--- config.mk ---
export PLATFORM = asap7
export DESIGN_NAME = typed_stream_unpacker
export DESIGN_NICKNAME = d
export VERILOG_FILES = /design/src/rtl/typed_stream_pkg.sv /design/src/rtl/typed_stream_extend.sv /design/src/rtl/typed_stream_unpacker.sv
export SDC_FILE = /design/constraint.sdc
export NUM_CORES = 1
export LEC_CHECK = 0
export ABC_AREA = 1
export BUFFER_PORTS_ARGS = -buffer_cell BUFx2_ASAP7_75t_R
export CAP_MARGIN = 20
export CORE_ASPECT_RATIO = 0.9
export CORE_UTILIZATION = 35
export CORNER = TC
export DETAILED_ROUTE_END_ITERATION = 7
export PLACE_DENSITY_LB_ADDON = 0.15
export SKIP_CTS_REPAIR_TIMING = 1
export SLEW_MARGIN = 0
export SYNTH_ARGS = -nofsm -noshare
export SYNTH_HDL_FRONTEND = slang
export SYNTH_HIERARCHICAL = 1
export SYNTH_MINIMUM_KEEP_SIZE = 0
export SYNTH_SLANG_ARGS = --single-unit
--- constraint.sdc ---
# times in ps, capacitances in fF
create_clock -name i_clk -period 370 [get_ports i_clk]
set_input_delay 74 -clock i_clk [delete_from_list [all_inputs] [get_ports i_clk]]
set_output_delay 74 -clock i_clk [all_outputs]
set_load 5 [all_outputs]
--- src/rtl/typed_stream_pkg.sv ---
// -----------------------------------------------------------------------------
// typed_stream_pkg
// Shared types and constants for the typed-value byte stream receiver.
//   kind_t    : scalar width code carried in header bits [1:0]
//   state_t   : receiver FSM states
//   HDR_TAG   : fixed value of header bits [7:3]
//   kind_len  : payload length in bytes for a given kind (1/2/4/8)
// -----------------------------------------------------------------------------
package typed_stream_pkg;

  typedef enum logic [1:0] {
    KIND_BYTE     = 2'd0,
    KIND_SHORTINT = 2'd1,
    KIND_INT      = 2'd2,
    KIND_LONGINT  = 2'd3
  } kind_t;

  typedef enum logic [1:0] {
    IDLE = 2'd0,
    DATA = 2'd1,
    CHK  = 2'd2,
    OUT  = 2'd3
  } state_t;

  localparam logic [4:0] HDR_TAG = 5'b10100;

  function automatic logic [3:0] kind_len(input kind_t k);
    return 4'd1 << k;
  endfunction

endpackage

--- src/rtl/typed_stream_extend.sv ---
// -----------------------------------------------------------------------------
// typed_stream_extend
// Combinational zero/sign extension of a little-endian assembly register to
// 64 bits, selected by the value kind and the signed flag.
// Ports:
//   i_raw    [63:0] assembled payload (bits above the payload length ignored)
//   i_kind   [1:0]  width code (byte/shortint/int/longint)
//   i_signed        1 = replicate the payload MSB, 0 = fill with zeros
//   o_value  [63:0] extended result
// -----------------------------------------------------------------------------
module typed_stream_extend
  import typed_stream_pkg::*;
(
  input  logic [63:0] i_raw,
  input  kind_t       i_kind,
  input  logic        i_signed,
  output logic [63:0] o_value
);

  always_comb begin
    o_value = '0;
    case (i_kind)
      KIND_BYTE:     o_value = {{56{i_signed & i_raw[7]}},  i_raw[7:0]};
      KIND_SHORTINT: o_value = {{48{i_signed & i_raw[15]}}, i_raw[15:0]};
      KIND_INT:      o_value = {{32{i_signed & i_raw[31]}}, i_raw[31:0]};
      KIND_LONGINT:  o_value = i_raw;
      default:       o_value = '0;
    endcase
  end

endmodule

--- src/rtl/typed_stream_unpacker.sv ---
// -----------------------------------------------------------------------------
// typed_stream_unpacker
// Receive side of the typed-value byte stream. A frame is a header byte
// (bits[7:3]=10100, bit[2]=signed, bits[1:0]=kind) followed by 1<<kind
// little-endian payload bytes. The reassembled value is presented zero- or
// sign-extended to 64 bits and held until the consumer accepts it.
//
// Optional build macro: TYPED_STREAM_UNPACKER_CHECKSUM_EN
//   When defined, each frame carries one trailing byte equal to the XOR of
//   the header and all payload bytes; a mismatch drops the frame and pulses
//   o_hdr_err.
//
// Parameters:
//   TIMEOUT_CYCLES  idle cycles inside a frame before it is aborted (1..65535)
//   TW              timer width, 2**TW > TIMEOUT_CYCLES
// Ports:
//   i_clk, i_rst_n          clock, synchronous active-low reset
//   i_valid/o_ready/i_data  byte input stream
//   o_valid/i_ready         value output handshake
//   o_value [63:0]          extended value
//   o_kind  [1:0]           0=byte 1=shortint 2=int 3=longint
//   o_signed                value was sign-extended
//   o_hdr_err               1-cycle pulse: illegal header (or bad checksum)
//   o_timeout               1-cycle pulse: frame aborted by timeout
// -----------------------------------------------------------------------------
module typed_stream_unpacker
  import typed_stream_pkg::*;
#(
  parameter int TIMEOUT_CYCLES = 255,
  parameter int TW             = 16
) (
  input  logic        i_clk,
  input  logic        i_rst_n,
  input  logic        i_valid,
  output logic        o_ready,
  input  logic [7:0]  i_data,
  output logic        o_valid,
  input  logic        i_ready,
  output logic [63:0] o_value,
  output logic [1:0]  o_kind,
  output logic        o_signed,
  output logic        o_hdr_err,
  output logic        o_timeout
);

  state_t        r_state;
  kind_t         r_kind;
  logic          r_signed;
  logic [63:0]   r_asm;
  logic [2:0]    r_cnt;
  logic [TW-1:0] r_timer;
  logic          r_valid;
  logic [63:0]   r_value;
  logic          r_hdr_err;
  logic          r_timeout;
`ifdef TYPED_STREAM_UNPACKER_CHECKSUM_EN
  logic [7:0]    r_chk;
`endif

  logic          w_accept;
  logic          w_last;
  logic          w_tmo;
  logic [63:0]   w_asm_next;
  logic [63:0]   w_ext;

  // Ready is forced low while reset is asserted so no byte is taken then.
  assign o_ready  = i_rst_n && (r_state != OUT);
  assign w_accept = i_valid && o_ready;
  assign w_last   = ({1'b0, r_cnt} == (kind_len(r_kind) - 4'd1));
  assign w_tmo    = (r_timer == TW'(TIMEOUT_CYCLES - 1));

  // Assembly register with the incoming byte merged in, so the extended
  // value can be registered on the same edge that accepts the last byte.
  always_comb begin
    w_asm_next = r_asm;
    if (r_state == DATA) begin
      w_asm_next[{r_cnt, 3'b000} +: 8] = i_data;
    end
  end

  typed_stream_extend u_extend (
    .i_raw    (w_asm_next),
    .i_kind   (r_kind),
    .i_signed (r_signed),
    .o_value  (w_ext)
  );

  always_ff @(posedge i_clk) begin
    if (!i_rst_n) begin
      r_state   <= IDLE;
      r_kind    <= KIND_BYTE;
      r_signed  <= 1'b0;
      r_asm     <= '0;
      r_cnt     <= '0;
      r_timer   <= '0;
      r_valid   <= 1'b0;
      r_value   <= '0;
      r_hdr_err <= 1'b0;
      r_timeout <= 1'b0;
`ifdef TYPED_STREAM_UNPACKER_CHECKSUM_EN
      r_chk     <= '0;
`endif
    end else begin
      r_hdr_err <= 1'b0;
      r_timeout <= 1'b0;
      case (r_state)
        IDLE: begin
          if (w_accept) begin
            if (i_data[7:3] == HDR_TAG) begin
              r_state  <= DATA;
              r_kind   <= kind_t'(i_data[1:0]);
              r_signed <= i_data[2];
              r_asm    <= '0;
              r_cnt    <= '0;
              r_timer  <= '0;
`ifdef TYPED_STREAM_UNPACKER_CHECKSUM_EN
              r_chk    <= i_data;
`endif
            end else begin
              r_hdr_err <= 1'b1;
            end
          end
        end

        DATA: begin
          if (w_accept) begin
            r_asm   <= w_asm_next;
            r_cnt   <= r_cnt + 3'd1;
            r_timer <= '0;
`ifdef TYPED_STREAM_UNPACKER_CHECKSUM_EN
            r_chk   <= r_chk ^ i_data;
            if (w_last) begin
              r_state <= CHK;
            end
`else
            if (w_last) begin
              r_state <= OUT;
              r_valid <= 1'b1;
              r_value <= w_ext;
            end
`endif
          end else if (w_tmo) begin
            r_state   <= IDLE;
            r_timeout <= 1'b1;
            r_asm     <= '0;
          end else begin
            r_timer <= r_timer + 1'b1;
          end
        end

`ifdef TYPED_STREAM_UNPACKER_CHECKSUM_EN
        CHK: begin
          if (w_accept) begin
            r_timer <= '0;
            if (i_data == r_chk) begin
              r_state <= OUT;
              r_valid <= 1'b1;
              r_value <= w_ext;
            end else begin
              r_state   <= IDLE;
              r_hdr_err <= 1'b1;
              r_asm     <= '0;
            end
          end else if (w_tmo) begin
            r_state   <= IDLE;
            r_timeout <= 1'b1;
            r_asm     <= '0;
          end else begin
            r_timer <= r_timer + 1'b1;
          end
        end
`endif

        OUT: begin
          if (i_ready) begin
            r_state <= IDLE;
            r_valid <= 1'b0;
          end
        end

        default: r_state <= IDLE;
      endcase
    end
  end

  assign o_valid   = r_valid;
  assign o_value   = r_value;
  assign o_kind    = r_kind;
  assign o_signed  = r_signed;
  assign o_hdr_err = r_hdr_err;
  assign o_timeout = r_timeout;

endmodule

After elaboration in Yosys (flattened, before gate mapping)
Index checks and enable logic that the tools add are counted.
- bits in registers: 155
- logic and storage cells: 84
- input port bits: 12
- reductions and logical operators: 15
- equality and inequality tests: 17
- mux-type cells: 30
- shift operators: 3
- add/sub/neg operators: 4
- bitwise gates (word level): 5
- operators with widths (operator ; count):
    two-way mux 64 bit ; 5
    one-hot mux 64 bit (4 select lines) ; 1
    one-hot mux 64 bit (2 select lines) ; 1
    bitwise mux 64 bit ; 1
    two-way mux 16 bit ; 4
    variable shift 8 x 8 -> 64 bit, first input constant ; 1
    variable part select 8 x 8 -> 64 bit ; 1
    one-hot mux 16 bit (2 select lines) ; 1
    adder 16 x 1 -> 16 bit, second input constant ; 1
    equality test 16 x 8 -> 1 bit, second input constant ; 1
    AND reduction 4 bit ; 4
    two-way mux 2 bit ; 6
    inequality test 2 bit, second input constant ; 6
    two-way mux 3 bit ; 3
    inequality test 3 bit, second input constant ; 3
    AND reduction 3 bit ; 3
    negator 6 -> 8 bit ; 1
    equality test 2 bit, second input constant ; 3
    one-hot mux 2 bit (3 select lines) ; 1
    one-hot mux 3 bit (2 select lines) ; 1
    equality test 5 bit, second input constant ; 1
    two-way mux 1 bit ; 5
    AND reduction 5 bit ; 1
    equality test 2 x 1 -> 1 bit, second input constant ; 2
    11 further kinds ; 17

Depth between registers and ports, before layout
- word-level depth: 6
- depth in mapped cells: 15
- depth with buffers taken out: 12

Cells and area by module
The synthesis kept the hierarchy.
- modules (own cells, without submodules) (module ; cells each ; area each (um2) ; instances):
    typed_stream_unpacker ; 1064 ; 126.219 ; 1
    typed_stream_extend ; 172 ; 16.621 ; 1

Worst setup path after synthesis
No wires, ideal clock.
- path kind: register to register
- start: register r_cnt[0]
- end: register r_value[56], in the netlist o_value[56]
- arrival time: 395.8 ps
- slack: -47.0 ps
- cell stages (with the launch flop): 15
- setup time: 21.2 ps
- clock period less this slack: 417.0 ps
- path through: DFFHQNx1 INVx1 NAND2x1 NOR2x1 BUFx2 AND2x2 NOR2x1 AO21x1 NAND2x1 NOR2x1 BUFx2 NOR2x1 NAND2x2 OAI21x1 AOI21x1
- word-level cells in the longest chain between the ends: 6
- RTL lines (element ; line ; text):
    start: declaration ; typed_stream_unpacker.sv:50 ; logic [2:0] r_cnt;
    start signal: assignment ; typed_stream_unpacker.sv:128 ; r_cnt <= r_cnt + 3'd1;
    negator 6 -> 8 bit * ; typed_stream_unpacker.sv:77 ; w_asm_next[{r_cnt, 3'b000} +: 8] = i_data;
    variable part select 8 x 8 -> 64 bit / variable shift 8 x 8 -> 64 bit (equally long branches) ; typed_stream_unpacker.sv:77 ;
    bitwise mux 64 bit * ; typed_stream_unpacker.sv:77 ;
    two-way mux 64 bit * ; typed_stream_unpacker.sv:76 ; if (r_state == DATA) begin
    via w_asm_next[31] ; typed_stream_unpacker.sv:63 ; logic [63:0] w_asm_next;
    AND 1 bit * ; typed_stream_extend.sv:25 ; KIND_INT: o_value = {{32{i_signed & i_raw[31]}}, i_raw[31:0]};
    one-hot mux 64 bit (4 select lines) * ; typed_stream_extend.sv:22 ; case (i_kind)
    via w_ext[56] ; typed_stream_unpacker.sv:64 ; logic [63:0] w_ext;
    end signal: assignment ; typed_stream_unpacker.sv:139 ; r_value <= w_ext;
    end: declaration ; typed_stream_unpacker.sv:53 ; logic [63:0] r_value;
The timed path passes the listed nets; every way through them passes the cells marked *. The select of a mux whose other input is x is not followed.
A chain may end at the register's enable or synchronous reset.

Final worst setup path
- start: register r_state[1]
- end: register r_asm[61]
- word-level cells in the longest chain between the ends: 5
- RTL lines (element ; line ; text):
    start: declaration ; typed_stream_unpacker.sv:46 ; state_t r_state;
    start signal: assignment ; typed_stream_unpacker.sv:90 ; r_state <= IDLE;
    start signal: assignment ; typed_stream_unpacker.sv:110 ; r_state <= DATA;
    start signal: assignment ; typed_stream_unpacker.sv:137 ; r_state <= OUT;
    inequality test 2 bit ; typed_stream_unpacker.sv:67 ; assign o_ready = i_rst_n && (r_state != OUT);
    logical AND 1 bit ; typed_stream_unpacker.sv:67 ;
    logical AND 1 bit ; typed_stream_unpacker.sv:68 ; assign w_accept = i_valid && o_ready;
    inequality test 3 bit (no line), or another cell as far along ; -- ;
    AND reduction 4 bit (no line) / one-hot mux 64 bit (2 select lines) (equally long branches) ; -- ;
    end signal: assignment ; typed_stream_unpacker.sv:127 ; r_asm <= w_asm_next;
    end: declaration ; typed_stream_unpacker.sv:49 ; logic [63:0] r_asm;
Parallel ways exist; a longest one is shown, timed or not.

==> results.sh <==
export IMPL_ys_seq_elements=155
export IMPL_placed_cells=1416
export IMPL_critPathTopFamily="buffers and inverters"
export IMPL_h_tree_depth=4
export IMPL_max_stage_delay_ps=63
export IMPL_cap_violations=0
export IMPL_grt_pass1_vias=8937
export IMPL_dieArea_um2=493.0
export IMPL_cts_num_sinks=155
export IMPL_num_vias=9563
export IMPL_wl_per_cell_um=2.002
export IMPL_reg2reg_slack_ps=17
export IMPL_yosysTopAreaCell="DFFHQNx1"
export IMPL_required_ps=435
export IMPL_critPathKind="reg2reg"
export IMPL_worstMarginPinSlew_ps=207.2
export IMPL_cts_tree="done"
export IMPL_crit_fanout=26
export IMPL_synth_top_cell_area_share_pct=31.64
export IMPL_drc=0
export IMPL_die_h_um=21.17
export IMPL_clock_root_buffer="BUFx4"
export IMPL_ir_drop_uv=3183
export IMPL_slowest_stage="DFFHQNx2"
export IMPL_syn2layout_area_growth_pct=8.727
export IMPL_syn_avg_cell_area_um2=0.1156
export IMPL_timing_slew_headroom_pct=35.24
export IMPL_track_usage_pct=7.346
export IMPL_totalWireLength_um=2901
export IMPL_cts_buffers_inserted=17
export IMPL_syn_cell_area_um2=142.8
export IMPL_viasPerCell=6.600
export IMPL_io_pins=83
export IMPL_drive_above_1_share_pct=17.80
export IMPL_leakage_nw=156.2
export IMPL_critical_path_endpoint_type="register"
export IMPL_fin_skew_ps=5.947
export IMPL_num_rows=70
export IMPL_synth_nets=1248
export IMPL_powerDensity_nw_per_um2=6458
export IMPL_setup_viol=0
export IMPL_diodes=0
export IMPL_cp_arrival_ps=418
export IMPL_gp_congestion=0.5283
export IMPL_timing_final_crit_period_ps=352.9
export IMPL_final_nets=1310
export IMPL_drtIter0Drc=129
export IMPL_crit_chain="INVx3 -> NOR2x2 -> BUFx3 -> OAI21x1 -> AOI21x1 -> OR2x2 -> BUFx6f -> NAND2x1 -> AOI21x1"
export IMPL_port_buffers=82
export IMPL_first_pass_iters=3
export IMPL_rsz0062_at_grt="no"
export IMPL_grt_overflow_total=0
export IMPL_finalHoldViolations=0
export IMPL_dp_hpwl_um=2018
export IMPL_yosys_warnings=33
export IMPL_clkSlewWorstSetupHoldPaths_ps=17
export IMPL_stdcell_count=1449
export IMPL_status="complete, no violations"
export IMPL_insertion_delay_ps=87
export IMPL_core_um2=401.1
export IMPL_dieWidth_um=23.29
export IMPL_grt_max_degree=71
export IMPL_cts_max_path_buffers=2
export IMPL_place_ws_ps=15.16
export IMPL_layout_common_cells="197 x NAND2x1, 165 x INVx1, 153 x DFFHQNx1, 150 x AOI21x1, 140 x NOR2x1"
export IMPL_syn_inst=1236
export IMPL_ys_types=30
export IMPL_drv_slew=0
export IMPL_ys_top_cells_by_area="DFFHQNx1 32%, AOI21x1 12%, NAND2x1 12%"
export IMPL_startpoint_type="register"
export IMPL_grt_pass1_wl_um=4619
export IMPL_crit_buf_inv=3
export IMPL_post_route_period_util_pct=95.38
export IMPL_setup_slack_ps=17.09
export IMPL_yosysSeqAreaShare_pct=31.64
export IMPL_antenna_left=0
export IMPL_layout_commonest_cell="NAND2x1"
export IMPL_fmax_mhz=2834
export IMPL_critPathMostFrequentCell="AOI21x1"
export IMPL_start_util_pct=35.61
export IMPL_hold_class="in2reg"
-- where the power goes --
group | total, mW | switching (mW) | internal, mW
sequential | 0.502 | 0.00136 | 0.500
clock | 0.443 | 0.191 | 0.252
combinational | 0.0585 | 0.0420 | 0.0163
-- flip-flops by register name, indices dropped and copies added (netlist names) --
name	count
r_state	2
r_asm	64
o_value	64
o_kind	2
o_signed	1
r_cnt	3
o_valid	1
r_timer	16
o_hdr_err	1
o_timeout	1
-- cells by family (layout without fill, tap and decap cells) --
| group | after synthesis | in the layout | synth area share [%] |
|---|---|---|---|
| XOR/XNOR | 2 | 2 | 0.2246 |
| flip-flops | 155 | 155 | 31.64 |
| AND/OR/NAND/NOR | 448 | 448 | 28.66 |
| AO/OA/AOI/OAI | 360 | 360 | 27.69 |
| buffers and inverters | 271 | 344 | 11.78 |
-- path summary, 6_finish.rpt --
kind	start	cells past startpoint	endpoint
worst max-delay path	r_state[1]	9	r_asm[61]
worst min-delay path	i_rst_n	2	r_cnt[2]
worst max register to register	r_state[1]	9	r_asm[61]
worst min register to register	o_value[19]	1	o_value[19]
-- through the flow --
stage | power, mW | hold slack [ps] | TNS, ps | instance area [µm²] | utilization, %
floorplan | 0.5644 | 51.41 | -377.9 | 143.4 | -
global placement | 0.5765 | 52.78 | 0 | 150.0 | 37.39
detailed placement | 0.5766 | 53.29 | 0 | 150.0 | 37.39
CTS | 1.015 | 7.563 | 0 | 154.9 | 38.61
global route | 1.031 | 8.045 | 0 | 155.3 | 38.72
finish | 1.003 | 15.79 | 0 | 155.3 | 38.72
-- metal layers --
metal  wire length [µm]  up-vias  global-route usage [%]  part of all wire (%)
M7                    0        -                       0                     0
M6                    0        0                       0                     0
M5                   46        0                   1.417                   1.6
M4                  155       53                   2.269                   5.3
M3                 1366      247                   13.73                    47
M2                 1332     5257                   18.53                    46
M1                    -     4006                       -                     -
-- synthesized netlist by cell type --
cell	count
AO32x1	1
NAND2x1	197
XNOR2x2	1
OA21x2	5
BUFx4f	1
OAI21x1	114
NOR2x2	3
OR4x1	4
NAND2x2	22
AO21x1	87
AOI211x1	3
NOR3x1	1
AND2x2	16
AND3x1	54
NAND3x1	2
INVx2	2
OR3x1	4
OR2x2	2
BUFx3	15
INVx1	169
BUFx6f	4
BUFx12f	7
BUFx2	66
BUFx4	5
NOR2x1	142
XOR2x2	1
INVx3	2
DFFHQNx1	155
AOI21x1	150
AND4x1	1
-- cell type report --
class,instances,area [µm²]
fill,2079,245.8
multi-input combinational,810,80.99
sequential,155,45.23
timing repair buffer,141,12.38
inverter,173,7.742
clock buffer,25,4.520
tap,140,4.082
clock inverter,5,0.3645
Power figures use the tool's default switching activity.
